<file path="src/rtl/lap_time_buffer_if.sv">
// rtl/lap_time_buffer_if.sv - capture/readout bus of the lap-time buffer
//
// Purpose: groups the lap capture request, readout handshake and status
//          outputs of lap_time_buffer into one bundle.
// Signals:
//   lap       capture request (master -> buffer)
//   time_in   running time code to capture (master -> buffer)
//   rd_req    read request (master -> buffer)
//   rd_data   oldest entry, registered (buffer -> master)
//   rd_valid  one-cycle pulse, rd_data is new (buffer -> master)
//   last_lap  time code of the most recent enabled lap (buffer -> master)
//   count     stored entries, 0..DEPTH (buffer -> master)
//   empty     count == 0 (buffer -> master)
//   full      count == DEPTH (buffer -> master)
//   overflow  sticky, a lap was dropped (buffer -> master)
interface lap_time_buffer_if #(
  parameter int WIDTH = 24,
  parameter int DEPTH = 8
);
  localparam int CW = $clog2(DEPTH + 1);

  logic             lap;
  logic [WIDTH-1:0] time_in;
  logic             rd_req;
  logic [WIDTH-1:0] rd_data;
  logic             rd_valid;
  logic [WIDTH-1:0] last_lap;
  logic [CW-1:0]    count;
  logic             empty;
  logic             full;
  logic             overflow;

  modport master (
    output lap, time_in, rd_req,
    input  rd_data, rd_valid, last_lap, count, empty, full, overflow
  );

  modport slave (
    input  lap, time_in, rd_req,
    output rd_data, rd_valid, last_lap, count, empty, full, overflow
  );
endinterface

</file>
<file path="src/rtl/lap_time_buffer.sv">
// rtl/lap_time_buffer.sv - lap-time capture buffer (circular FIFO of time codes)
//
// Purpose: on each enabled lap pulse, stores time_in into a DEPTH-entry
//          circular store that the readout logic drains in write order.
//          Tracks occupancy, flags dropped laps and holds the newest lap.
// Ports:
//   clk    rising-edge clock
//   reset  asynchronous, active-high; clears all state immediately
//   clear  synchronous flush, same effect as reset at the next edge
//   en     global enable; when low nothing is captured or read
//   bus    lap_time_buffer_if.slave (lap/time_in/rd_req in, status out)
module lap_time_buffer #(
  parameter int WIDTH = 24,
  parameter int DEPTH = 8
) (
  input  logic               clk,
  input  logic               reset,
  input  logic               clear,
  input  logic               en,
  lap_time_buffer_if.slave   bus
);
  localparam int CW = $clog2(DEPTH + 1);
  localparam int PW = (DEPTH > 1) ? $clog2(DEPTH) : 1;

  logic [WIDTH-1:0] mem [DEPTH];
  logic [PW-1:0]    wr_ptr;
  logic [PW-1:0]    rd_ptr;
  logic [CW-1:0]    count_q;
  logic [WIDTH-1:0] rd_data_q;
  logic             rd_valid_q;
  logic [WIDTH-1:0] last_lap_q;
  logic             overflow_q;

  logic empty_w;
  logic full_w;
  logic rd;
  logic wr;
  logic drop;

  assign empty_w = (count_q == '0);
  assign full_w  = (count_q == CW'(DEPTH));

  // A read on a full buffer frees a slot in the same cycle, so the
  // concurrent lap is accepted rather than dropped.
  assign rd   = en & bus.rd_req & ~empty_w;
  assign wr   = en & bus.lap & (~full_w | rd);
  assign drop = en & bus.lap & full_w & ~rd;

  // Storage is not reset: pointers and count define which entries are live.
  always_ff @(posedge clk) begin
    if (wr && !clear && !reset) begin
      mem[wr_ptr] <= bus.time_in;
    end
  end

  always_ff @(posedge clk or posedge reset) begin
    if (reset) begin
      wr_ptr     <= '0;
      rd_ptr     <= '0;
      count_q    <= '0;
      rd_data_q  <= '0;
      rd_valid_q <= 1'b0;
      last_lap_q <= '0;
      overflow_q <= 1'b0;
    end else if (clear) begin
      wr_ptr     <= '0;
      rd_ptr     <= '0;
      count_q    <= '0;
      rd_data_q  <= '0;
      rd_valid_q <= 1'b0;
      last_lap_q <= '0;
      overflow_q <= 1'b0;
    end else begin
      // Power-of-two depth lets the pointers wrap by natural overflow.
      if (wr) begin
        wr_ptr <= wr_ptr + PW'(1);
      end
      if (rd) begin
        rd_ptr    <= rd_ptr + PW'(1);
        rd_data_q <= mem[rd_ptr];
      end
      rd_valid_q <= rd;

      if (wr && !rd) begin
        count_q <= count_q + CW'(1);
      end else if (rd && !wr) begin
        count_q <= count_q - CW'(1);
      end

      // Dropped laps still update the display value.
      if (en && bus.lap) begin
        last_lap_q <= bus.time_in;
      end
      if (drop) begin
        overflow_q <= 1'b1;
      end
    end
  end

  assign bus.rd_data  = rd_data_q;
  assign bus.rd_valid = rd_valid_q;
  assign bus.last_lap = last_lap_q;
  assign bus.count    = count_q;
  assign bus.empty    = empty_w;
  assign bus.full     = full_w;
  assign bus.overflow = overflow_q;
endmodule

</file>
<file path="src/flat_wrapper.sv">
// flat-port wrapper written by rule: the top's interface ports become plain ports
module lap_time_buffer_flat 
#(
  parameter int WIDTH = 24,
  parameter int DEPTH = 8
)
  (clk, reset, clear, en, bus_lap, bus_time_in, bus_rd_req, bus_rd_data, bus_rd_valid, bus_last_lap, bus_count, bus_empty, bus_full, bus_overflow);
  lap_time_buffer_if #(.WIDTH(WIDTH), .DEPTH(DEPTH)) bus_i ();
  input  logic clk;
  input  logic reset;
  input  logic clear;
  input  logic en;
  input wire logic [$bits(bus_i.lap)-1:0] bus_lap;
  input wire logic [$bits(bus_i.time_in)-1:0] bus_time_in;
  input wire logic [$bits(bus_i.rd_req)-1:0] bus_rd_req;
  output wire logic [$bits(bus_i.rd_data)-1:0] bus_rd_data;
  output wire logic [$bits(bus_i.rd_valid)-1:0] bus_rd_valid;
  output wire logic [$bits(bus_i.last_lap)-1:0] bus_last_lap;
  output wire logic [$bits(bus_i.count)-1:0] bus_count;
  output wire logic [$bits(bus_i.empty)-1:0] bus_empty;
  output wire logic [$bits(bus_i.full)-1:0] bus_full;
  output wire logic [$bits(bus_i.overflow)-1:0] bus_overflow;
  assign bus_i.lap = bus_lap;
  assign bus_i.time_in = bus_time_in;
  assign bus_i.rd_req = bus_rd_req;
  assign bus_rd_data = bus_i.rd_data;
  assign bus_rd_valid = bus_i.rd_valid;
  assign bus_last_lap = bus_i.last_lap;
  assign bus_count = bus_i.count;
  assign bus_empty = bus_i.empty;
  assign bus_full = bus_i.full;
  assign bus_overflow = bus_i.overflow;
  lap_time_buffer #(.WIDTH(WIDTH), .DEPTH(DEPTH)) u_core (.clk(clk), .reset(reset), .clear(clear), .en(en), .bus(bus_i));
endmodule
</file>
<file path="config.mk">
export PLATFORM = asap7
export DESIGN_NAME = lap_time_buffer_flat
export DESIGN_NICKNAME = d
export VERILOG_FILES = /design/src/rtl/lap_time_buffer_if.sv /design/src/rtl/lap_time_buffer.sv /design/src/flat_wrapper.sv
export SDC_FILE = /design/constraint.sdc
export NUM_CORES = 1
export LEC_CHECK = 0
export ABC_AREA = 1
export BUFFER_PORTS_ARGS = -buffer_cell BUFx2_ASAP7_75t_R
export CORE_MARGIN = 3
export CORE_UTILIZATION = 55
export CORNER = BC
export CTS_BUF_LIST = BUFx8_ASAP7_75t_R BUFx16f_ASAP7_75t_R
export CTS_CLUSTER_DIAMETER = 20
export DETAILED_ROUTE_END_ITERATION = 8
export GPL_TIMING_DRIVEN = 0
export PLACE_DENSITY = 0.85
export SYNTH_ARGS = -nofsm -noshare
export SYNTH_HDL_FRONTEND = slang
export SYNTH_SLANG_ARGS = --single-unit
</file>
<file path="constraint.sdc">
# times in ps, capacitances in fF
create_clock -name clk -period 290 [get_ports clk]
set_input_delay 29 -clock clk [delete_from_list [all_inputs] [get_ports clk]]
set_output_delay 29 -clock clk [all_outputs]
set_load 5 [all_outputs]
</file>
==> metrics.md, run 1 <==
| Metric | Value |
|---|---|
| Hold Crit Class | input pin to flip-flop |
| VDD IR max | 0.00453 V |
| RSZ-0062 raised after global routing | no |
| Worst path slowest cell | DFFASRHQNx1 |
| Hold Path Origin | bus_time_in[20] |
| Crit path DAT | 307 ps |
| Reg-to-Reg Start | u_core.bus.count[1] |
| Vias in the first global route | 11291 |
| Final min period | 258 ps |
| Post-CTS sizing | 0 |
| Async set or reset register ratio after synthesis | 23.8% |
| Cts hold-fix bufs | 55 |
| Initial Util | 56.0% |
| Setup Total Neg Slack | 0 ps |
| Syn. warnings | 1 |
| GP Congestion | 0.588 |
| Sequential Area | 78.7 um2 |
| Drc violations | 0 |
| DRT antenna net count | 0 |
| Via/cell ratio | 7.35 |
| Fin. Hold Viols | 0 |
| Post-Place Cell Area | 188 um2 |
| Crit path required time | 339 ps |
| Largest net degree at the start of global routing | 64 |
| P_leak | 124 nW |
| DRT Pass-1 Iters | 4 |
| Compound-Gate Fraction of Synth Area | 27.5% |
| Antenna cells | 0 |
| Clock tree buffer depth | 3 |
| #FFs+latches synth | 252 |
| Site row count | 65 |
| Final setup vio count | 0 |
| Setup crit end kind | flip-flop |
| Post-CTS setup buffers | 0 |
| Clock transition at path regs | 12 ps |
| Layout Cell Area excl Fill | 199 um2 |
| IO buf count | 85 |
| Most common cell after layout, fill and taps aside | INVx1 |
| Ys flop type | DFFHQNx1 |
| Die area | 569 um2 |
| Largest stage delay, worst path | 61 ps |
| Worst Path Max Fanout | 10 |
| Setup Slack @ Placement | 16.2 ps |
| Final Max Tran Viols | 0 |
| Final total power | 3.39 mW |
| Synthesized cell area | 175 um2 |
| Mapped Cells | 1302 |
| Wire per inst | 2.50 um |
| Multi-input combinational cell area | 74.3 um2 |
| I/O Pins | 86 |
| Clock Skew | 5.02 ps |
| Via count | 12381 |
| CP startpoint kind | flip-flop |
| CP delay by family, top | simple AND/OR/NAND/NOR gates |
| Core box area | 313 um2 |
| Simple-gate share of the synthesized area | 14.6% |
| TritonCTS clock tree | built |
| Largest family of logic cells by synthesized area | compound AO/OA/AOI/OAI gates |
| Share of post-route cells with drive strength above 1 | 21.4% |
| Overall routing resource usage | 8.73% |
| XOR/XNOR Fraction of Synth Area | 0.275% |
| Number of sinks on the clock net | 252 |
| GRT overflow | 0 |
| Nets@finish | 1563 |
| Clock Latency Late Sink | 64 ps |
| Sequential area share after synthesis | 45.0% |
| Chip Height | 23.8 um |
| Final worst setup slack | 31.7 ps |
| Fillers | 1477 |
| Placed wire-length estimate | 3.01 mm |
| H-tree depth | 1 |
| Crit path buf inv count | 3 |
| Final cycle utilization of the critical path | 89.1% |
| Adder-cell area share of the yosys netlist | 0.117% |
| Outcome | finished, final reports clean |
| Total of max-cap violations | 0 |
| Post-Route WL | 4.21 mm |
| Root Driver | BUFx8 |
| CP Cell Sequence | NAND2x2, INVx1, NAND2x1, OAI21x1, NOR2x2, AND3x4, NAND2x2, BUFx12f, BUFx12f, OAI21x1 |
| Critical Path Source | u_core.bus.count[1] |
| Cell variety after synth | 35 |
| Die W | 23.8 um |
| First-pass GRT wire length | 6.31 mm |
| Starting DRC count in detailed routing | 232 |
| Fmax achieved | 3.87 GHz |
| Crit Path Category | flip-flop to flip-flop |
| Worst-Margin Slew | 233 ps |
| Pwr Density | 17100 nW/um2 |
| Post-Syn Area per Cell | 0.135 um2 |
| Inserted Clock Buffers | 29 |
| Slew HR | 27.2% |
| Commonest non-fill, non-tap cells in the layout | 275 x INVx1, 192 x DFFHQNx1, 177 x BUFx2 |
| Layout area overhead | 13.5% |
==> stage by stage <==
| step | util (%) | hold WS [ps] | instances |
|---|---|---|---|
| 5_1_grt | 63.5 | 2.32 | 1684 |
| 2_1_floorplan | - | 29.9 | 1361 |
| 3_5_place_dp | 60.0 | 35.5 | 1576 |
| 6_report | 63.5 | 4.10 | 1684 |
| 4_1_cts | 63.5 | 1.71 | 1684 |
| 3_3_place_gp | 60.0 | 35.1 | 1576 |
==> final cells by class <==
class	instances	share of cell area, %
Inverter	264	5.88
Tie cell	60	1.32
Timing Repair Buffer	140	5.14
Buffer	79	5.22
Clock buffer	35	3.08
Multi-Input combinational cell	706	37.4
Tap cell	130	1.91
Sequential cell	252	39.6
Clock inverter	18	0.440
==> metal layers <==
metal / up-vias / part of all wire [%] / global-route usage, % / wire (um)
M1: 4555 / - / - / -
M2: 6755 / 34 / 19.3 / 1420
M3: 922 / 50 / 18.7 / 2100
M4: 147 / 13 / 2.35 / 529
M5: 2 / 3.6 / 1.70 / 152
M6: 0 / 0 / 0 / 0
M7: - / 0 / 0.00992 / 0
==> where the power goes <==
| group | internal [mW] | switching [mW] |
|---|---|---|
| combinational | 0.358 | 0.470 |
| clock | 0.558 | 0.475 |
| sequential | 1.43 | 0.103 |
==> worst paths after layout <==
kind                                               end  slack [ps]  cells past startpoint
worst max-delay path                  u_core.mem[7][5]          32                     10
worst min-delay path                 u_core.mem[0][20]           4                      5
worst max register to register        u_core.mem[7][5]          32                     10
worst min register to register        u_core.mem[0][6]          36                      1
max in group asynchronous       u_core.bus.rd_data[21]         227                      2
min in group asynchronous       u_core.bus.last_lap[2]          16                      2
==> synth_stat cells (5+ instances only) <==
library cell / instances / area [um2]
DFFASRHQNx1: 60 / 22.7
NAND2x2: 8 / 1.17
AO221x1: 14 / 2.04
BUFx12f: 20 / 5.25
BUFx6f: 5 / 0.729
INVx1: 260 / 11.4
AND4x1: 11 / 1.12
AND2x2: 6 / 0.525
OAI22x1: 25 / 3.65
NOR2x1: 58 / 5.07
BUFx3: 10 / 0.875
OAI21x1: 144 / 16.8
BUFx4f: 7 / 0.816
AND3x1: 5 / 0.437
AOI221x1: 10 / 2.04
NAND2x1: 175 / 15.3
AOI21x1: 33 / 3.85
OA21x2: 21 / 2.14
AO21x1: 130 / 11.4
DFFHQNx1: 192 / 56.0
AO21x2: 13 / 1.33
AO22x1: 25 / 3.28
OA211x2: 13 / 1.52
BUFx2: 37 / 2.70
==> registers in the layout, summed over array words and instances (netlist names) <==
signal,flops
u_core.bus.rd_data,24
u_core.rd_ptr,3
u_core.wr_ptr,3
u_core.bus.rd_valid,1
u_core.mem,192
u_core.bus.count,4
u_core.bus.last_lap,24
u_core.bus.overflow,1
==> logic make-up after synthesis <==
logic type	Yosys count
fa+ha+maj	1
simple gates	273
xor+xnor	3
compound gates	429
buf+inv	343
other cells	1
flops	252
==> worst reg2reg max path, delay by kind of cell, from the launching register on <==
kind / cells / stage delay [ps]
buffers and inverters: 3 / 54
DFF: 1 / 61
AOI/OAI and AO/OA: 2 / 33
and+or+nand+nor: 5 / 94
No activity file was read; power rests on OpenSTA's default activity.
==> run 2: changes to the inputs <==
- CORE_UTILIZATION: 55 -> 30
- PLACE_DENSITY: 0.85 -> 0.56
==> metrics.md, run 2 (synthesized netlist as in run 1, its figures left out) <==
| Metric | Value |
|---|---|
| Final min period | 256 ps (-2.10 ps) |
| Root Driver | BUFx8 |
| Crit Path Category | flip-flop to flip-flop |
| Worst Path Max Fanout | 10 (unchanged) |
| Int Power | 2.25 mW (-3.7%) |
| Comb power frac | 25.0% (+0.6 points) |
| Clock Power Share | 28.9% (-1.6 points) |
| Layout Cell Area excl Fill | 199 um2 (about the same) |
| Share of post-route cells with drive strength above 1 | 21.1% (-0.37 points) |
| FF-to-FF path depth | 10 (unchanged) |
| TritonCTS clock tree | built |
| H-tree depth | 1 (unchanged) |
| Outcome | finished, final reports clean |
| Setup crit end kind | flip-flop |
| RSZ-0062 raised after global routing | no |
| Top reg by flops | u_core.mem |
| IO buf count | 85 (unchanged) |
| Critical Path Source | u_core.bus.count[1] |
| Largest net degree at the start of global routing | 64 (unchanged) |
| Max reg flops | 192 (unchanged) |
| DRT Pass-1 Iters | 4 (unchanged) |
| Commonest non-fill, non-tap cells in the layout | 261 x INVx1, 192 x DFFHQNx1, 179 x BUFx2 |
| Setup Total Neg Slack | 0 ps (unchanged) |
| Pwr Density | 16700 nW/um2 (-2.1%) |
| Placed wire-length estimate | 3.37 mm (+12%) |
| Worst-Margin Slew | 256 ps (+23.4 ps) |
| Clock transition at path regs | 15 ps (+3 ps) |
| Net switching power figure | 1.06 mW (+1.4%) |
| I/O Pins | 86 (unchanged) |
| GP Congestion | 0.566 (-3.8%) |
| Final Non-Filler Cells | 1705 (+1.2%) |
| Die area | 910 um2 (+60%) |
| Min Hold Slack | 1.65 ps (-2.45 ps) |
| Crit path DAT | 306 ps (about the same) |
| DRT antenna net count | 0 (unchanged) |
| VDD IR max | 0.00475 V (+5.0%) |
| Final cycle utilization of the critical path | 88.3% (-0.72 points) |
| Crit path required time | 340 ps (+2 ps) |
| Overall routing resource usage | 5.99% (-2.7 points) |
| Seq pwr share | 46.1% (+1.0 points) |
| Drc violations | 0 (unchanged) |
| Inst Count DP | 1622 (+2.9%) |
| Via/cell ratio | 6.94 (-5.6%) |
| Hold path depth | 5 (unchanged) |
| Post-Route WL | 4.60 mm (+9.3%) |
| First-pass GRT wire length | 6.69 mm (+6.0%) |
| Via count | 11837 (-4.4%) |
| Inserted Clock Buffers | 15 (-48%) |
| Core box area | 574 um2 (+83%) |
| Starting DRC count in detailed routing | 139 (-40%) |
| Clock Skew | 7.47 ps (+2.45 ps) |
| Clock Latency Late Sink | 67 ps (+3 ps) |
| Switching Share | 32.0% (+1.1 points) |
| Initial Util | 30.5% (-25 points) |
| Most common cell after layout, fill and taps aside | INVx1 |
| Chip Height | 30.2 um (+26%) |
| Site row count | 88 (+35%) |
| Number of sinks on the clock net | 252 (unchanged) |
| Layout area overhead | 13.4% (about the same) |
| Reg-to-Reg Start | u_core.bus.count[1] |
| Die W | 30.2 um (+26%) |
| GRT overflow | 0 (unchanged) |
| Slew HR | 19.9% (-7.3 points) |
| Fmax achieved | 3.90 GHz (+0.82%) |
| Clock tree buffer depth | 3 (unchanged) |
| Post-CTS sizing | 0 (unchanged) |
| Hold Path Origin | bus_time_in[22] |
| Nets@finish | 1551 (-0.77%) |
| Wire per inst | 2.70 um (+8.0%) |
| Hold Crit Class | input pin to flip-flop |
| Fin. Hold Viols | 0 (unchanged) |
| CP startpoint kind | flip-flop |
| P_leak | 123 nW (-0.31%) |
| Vias in the first global route | 10922 (-3.3%) |
| Final Max Tran Viols | 0 (unchanged) |
| Post-Place Cell Area | 189 um2 (+0.71%) |
| Total of max-cap violations | 0 (unchanged) |
| Antenna cells | 0 (unchanged) |
| Final setup vio count | 0 (unchanged) |
-- run 2: final timing paths --
check	to	slack, ps
min	u_core.mem[0][22]	2
max reg2reg	u_core.mem[6][5]	34
max in group asynchronous	u_core.bus.rd_data[9]	217
min reg2reg	u_core.mem[0][2]	36
min in group asynchronous	u_core.bus.last_lap[2]	11
max	u_core.mem[6][5]	34
-- run 2: power groups by stage --
stage	Sequential [mW]	Clock (mW)	Combinational [mW]
4_1_cts	1.53	0.974	0.841
2_1_floorplan	1.55	0	0.654
5_1_grt	1.54	1.01	0.874
3_3_place_gp	1.57	0	0.818
3_5_place_dp	1.57	0	0.821
6_report	1.53	0.959	0.830
-- run 2: final cells by class --
cell class	count	area [um2]
plain buffers	79	10.4
tie cells	60	2.62
repair buffers	142	10.4
well taps	176	5.13
fillers	2808	375
inverters	264	11.7
flip-flops and latches	252	78.7
multi-input cells	706	74.3
clock inverters	9	0.714
clock buffers	17	4.72
-- run 2: layer usage --
metal  wire (um)  global-route usage [%]
M2          1870                    14.0
M3          2240                    12.4
M4           351                    1.42
M5           143                    1.04
M6             0                       0
M7             0                       0
-- run 2: metrics by stage --
stage	util (%)	total power [mW]	setup WS [ps]
floorplan	-	2.21	62.2
global placement	33.0	2.39	6.94
detailed placement	33.0	2.39	5.64
CTS	34.6	3.35	36.8
global route	34.6	3.42	23.4
finish	34.6	3.32	33.8
-- run 2: critical path, cell delays in order (launching register included) --
cell	delay, ps
DFFASRHQNx1	61
NAND2x2	21
INVx1	14
NAND2x1	11
OAI21x1	17
NOR2x2	18
AND3x4	26
NAND2x2	10
BUFx6f	20
BUFx12f	19
OAI21x1	10
-- run 2: what timing repair did --
action,in CTS,in global routing
hold buffers,57,0
setup buffers,0,0
hold endpoints to repair,85,0
==> run 3: changes to the inputs <==
- GPL_TIMING_DRIVEN: 0 -> unset
- SLEW_MARGIN: unset -> 10
==> metrics.md, run 3 (synthesized netlist as in run 1, its figures left out) <==
| Metric | Value |
|---|---|
| Commonest non-fill, non-tap cells in the layout | 263 x INVx1, 192 x DFFHQNx1, 175 x NAND2x1 |
| Fin. Hold Viols | 0 (unchanged) |
| Die area | 910 um2 (unchanged) |
| Slew HR | 56.1% (+36 points) |
| Final Max Tran Viols | 0 (unchanged) |
| Final cycle utilization of the critical path | 90.6% (+2.2 points) |
| Top reg by flops | u_core.mem |
| Outcome | finished, final reports clean |
| Core box area | 574 um2 (unchanged) |
| CP startpoint kind | flip-flop |
| Clock Power Share | 28.9% (about the same) |
| Site row count | 88 (unchanged) |
| Placed wire-length estimate | 2.74 mm (-19%) |
| Hold Crit Class | input pin to flip-flop |
| Fmax achieved | 3.81 GHz (-2.5%) |
| Post-CTS setup buffers | 0 (unchanged) |
| Root Driver | BUFx8 |
| Clock tree buffer depth | 3 (unchanged) |
| Setup crit end kind | flip-flop |
| DRT antenna net count | 0 (unchanged) |
| Net switching power figure | 1.03 mW (-2.7%) |
| Initial Util | 30.5% (unchanged) |
| Pwr Density | 17100 nW/um2 (+2.3%) |
| GRT overflow | 0 (unchanged) |
| Post-Place Cell Area | 183 um2 (-3.5%) |
| M4 Wirelength | 233 um (-34%) |
| GP Congestion | 0.537 (-5.1%) |
| Switching Share | 31.5% (-0.48 points) |
| Number of sinks on the clock net | 252 (unchanged) |
| Die W | 30.2 um (unchanged) |
| Reg-to-Reg Start | u_core.bus.count[2] |
| Comb power frac | 24.6% (-0.4 points) |
| Chip Height | 30.2 um (unchanged) |
| Clock transition at path regs | 18 ps (+3 ps) |
| Final worst setup slack | 27.3 ps (-6.45 ps) |
| Crit path DAT | 311 ps (+4 ps) |
| Via/cell ratio | 6.85 (-1.3%) |
| Clock Latency Late Sink | 64 ps (-3 ps) |
| H-tree depth | 1 (unchanged) |
| RSZ-0062 raised after global routing | no |
| R2R Path End | u_core.mem[7][23] |
| Highest routed layer | M5 |
| Min Hold Slack | 3.01 ps (+1.36 ps) |
| Inserted Clock Buffers | 15 (unchanged) |
| Setup Slack @ Placement | 30.4 ps (+24.7 ps) |
| Via count | 11342 (-4.2%) |
| Worst setup endpoint | u_core.mem[7][23] |
| Crit path required time | 338 ps (-2 ps) |
| Drc violations | 0 (unchanged) |
| Share of post-route cells with drive strength above 1 | 18.3% (-2.7 points) |
| VDD IR max | 0.00530 V (+12%) |
| Routed M2 length | 1.70 mm (-9.1%) |
| Worst-Margin Slew | 140 ps (-116 ps) |
| Final Non-Filler Cells | 1656 (-2.9%) |
| Max reg flops | 192 (unchanged) |
| Setup Total Neg Slack | 0 ps (unchanged) |
| I/O Pins | 86 (unchanged) |
| Int Power | 2.24 mW (-0.50%) |
| Total of max-cap violations | 0 (unchanged) |
| Nets@finish | 1503 (-3.1%) |
| Wire per inst | 2.48 um (-8.0%) |
| Vias in the first global route | 10398 (-4.8%) |
| Inst Count DP | 1576 (-2.8%) |
| Layout Cell Area excl Fill | 192 um2 (-3.4%) |
| Worst Path Max Fanout | 15 (+5) |
| Layout area overhead | 9.53% |
| Final setup vio count | 0 (unchanged) |
| IO buf count | 85 (unchanged) |
| Final min period | 263 ps (+6.45 ps) |
| Seq pwr share | 46.5% (+0.4 points) |
| FF-to-FF path depth | 10 (unchanged) |
| Most common cell after layout, fill and taps aside | INVx1 |
| Hold Path Origin | bus_time_in[22] |
| Overall routing resource usage | 5.35% (-0.64 points) |
| TritonCTS clock tree | built |
| Clock Skew | 6.19 ps (-1.28 ps) |
| P_leak | 110 nW (-10%) |
| Antenna cells | 0 (unchanged) |
| DRT Pass-1 Iters | 4 (unchanged) |
| Largest net degree at the start of global routing | 50 (-22%) |
| Crit Path Category | flip-flop to flip-flop |
| Starting DRC count in detailed routing | 185 (+33%) |
| Util after Layout | 33.5% (-1.2 points) |
| Flop2flop setup slack | 27 ps (-6 ps) |
| Final total power | 3.28 mW (-1.2%) |
| Routed wl M3 | 2.06 mm (-8.0%) |
| First-pass GRT wire length | 6.14 mm (-8.2%) |
| Critical Path Source | u_core.bus.count[2] |
| Post-Route WL | 4.11 mm (-11%) |
[run 3: cell types whose count changed in the layout (fill, tap and decap cells not counted)]
cell	change
BUFx6f	+11
BUFx12f	-20
BUFx3	+7
BUFx4f	-7
INVx8	-1
INVx4	-2
INVx6	-1
INVx1	+2
BUFx2	-39
INVx13	+1
[run 3: worst max-delay path, cell delays in order (launching register included)]
cell	delay, ps
DFFASRHQNx1	62
INVx4	15
NOR2x2	9
NAND2x1	8
OAI21x1	20
NOR2x2	19
AND3x4	26
NAND2x2	33
BUFx3	32
NAND2x1	11
OAI21x1	7
[run 3: timing repair]
| item | CTS | global route |
|---|---|---|
| setup endpoints to repair | 0 | 0 |
| gates resized for setup | 0 | 0 |
| endpoints found under the hold margin | 89 | 0 |
| hold buffers | 55 | 0 |
[run 3: worst min-delay path by stage]
stage,end,slack [ps],cells after the start
floorplan,u_core.bus.rd_valid,30,1
detailed placement,u_core.mem[0][8],35,1
global placement,u_core.mem[3][7],35,1
finish,u_core.bus.last_lap[22],3,4
global route,u_core.bus.last_lap[22],2,4
CTS,u_core.mem[0][22],0.7,5
[run 3: layout make-up]
class,count,area [um2]
flip-flops and latches,252,78.7
clock buffers,17,4.72
multi-input cells,706,74.3
inverters,264,11.7
repair buffers,173,14.0
clock inverters,8,0.583
well taps,176,5.13
fillers,2689,382
tie cells,60,2.62
[run 3: power by group through the flow]
| stage | registers, mW | clock network [mW] | logic (mW) |
|---|---|---|---|
| after floorplan | 1.55 | 0 | 0.654 |
| after global placement | 1.56 | 0 | 0.799 |
| after detailed placement | 1.57 | 0 | 0.801 |
| after CTS | 1.53 | 0.957 | 0.822 |
| after global routing | 1.53 | 0.995 | 0.852 |
| final | 1.52 | 0.946 | 0.808 |
[run 3: metal layers]
layer	global-route usage, %	vias up
M7	0	-
M6	0	0
M5	0.847	0
M4	1.14	84
M3	11.4	409
M2	12.3	6428
M1	-	4421
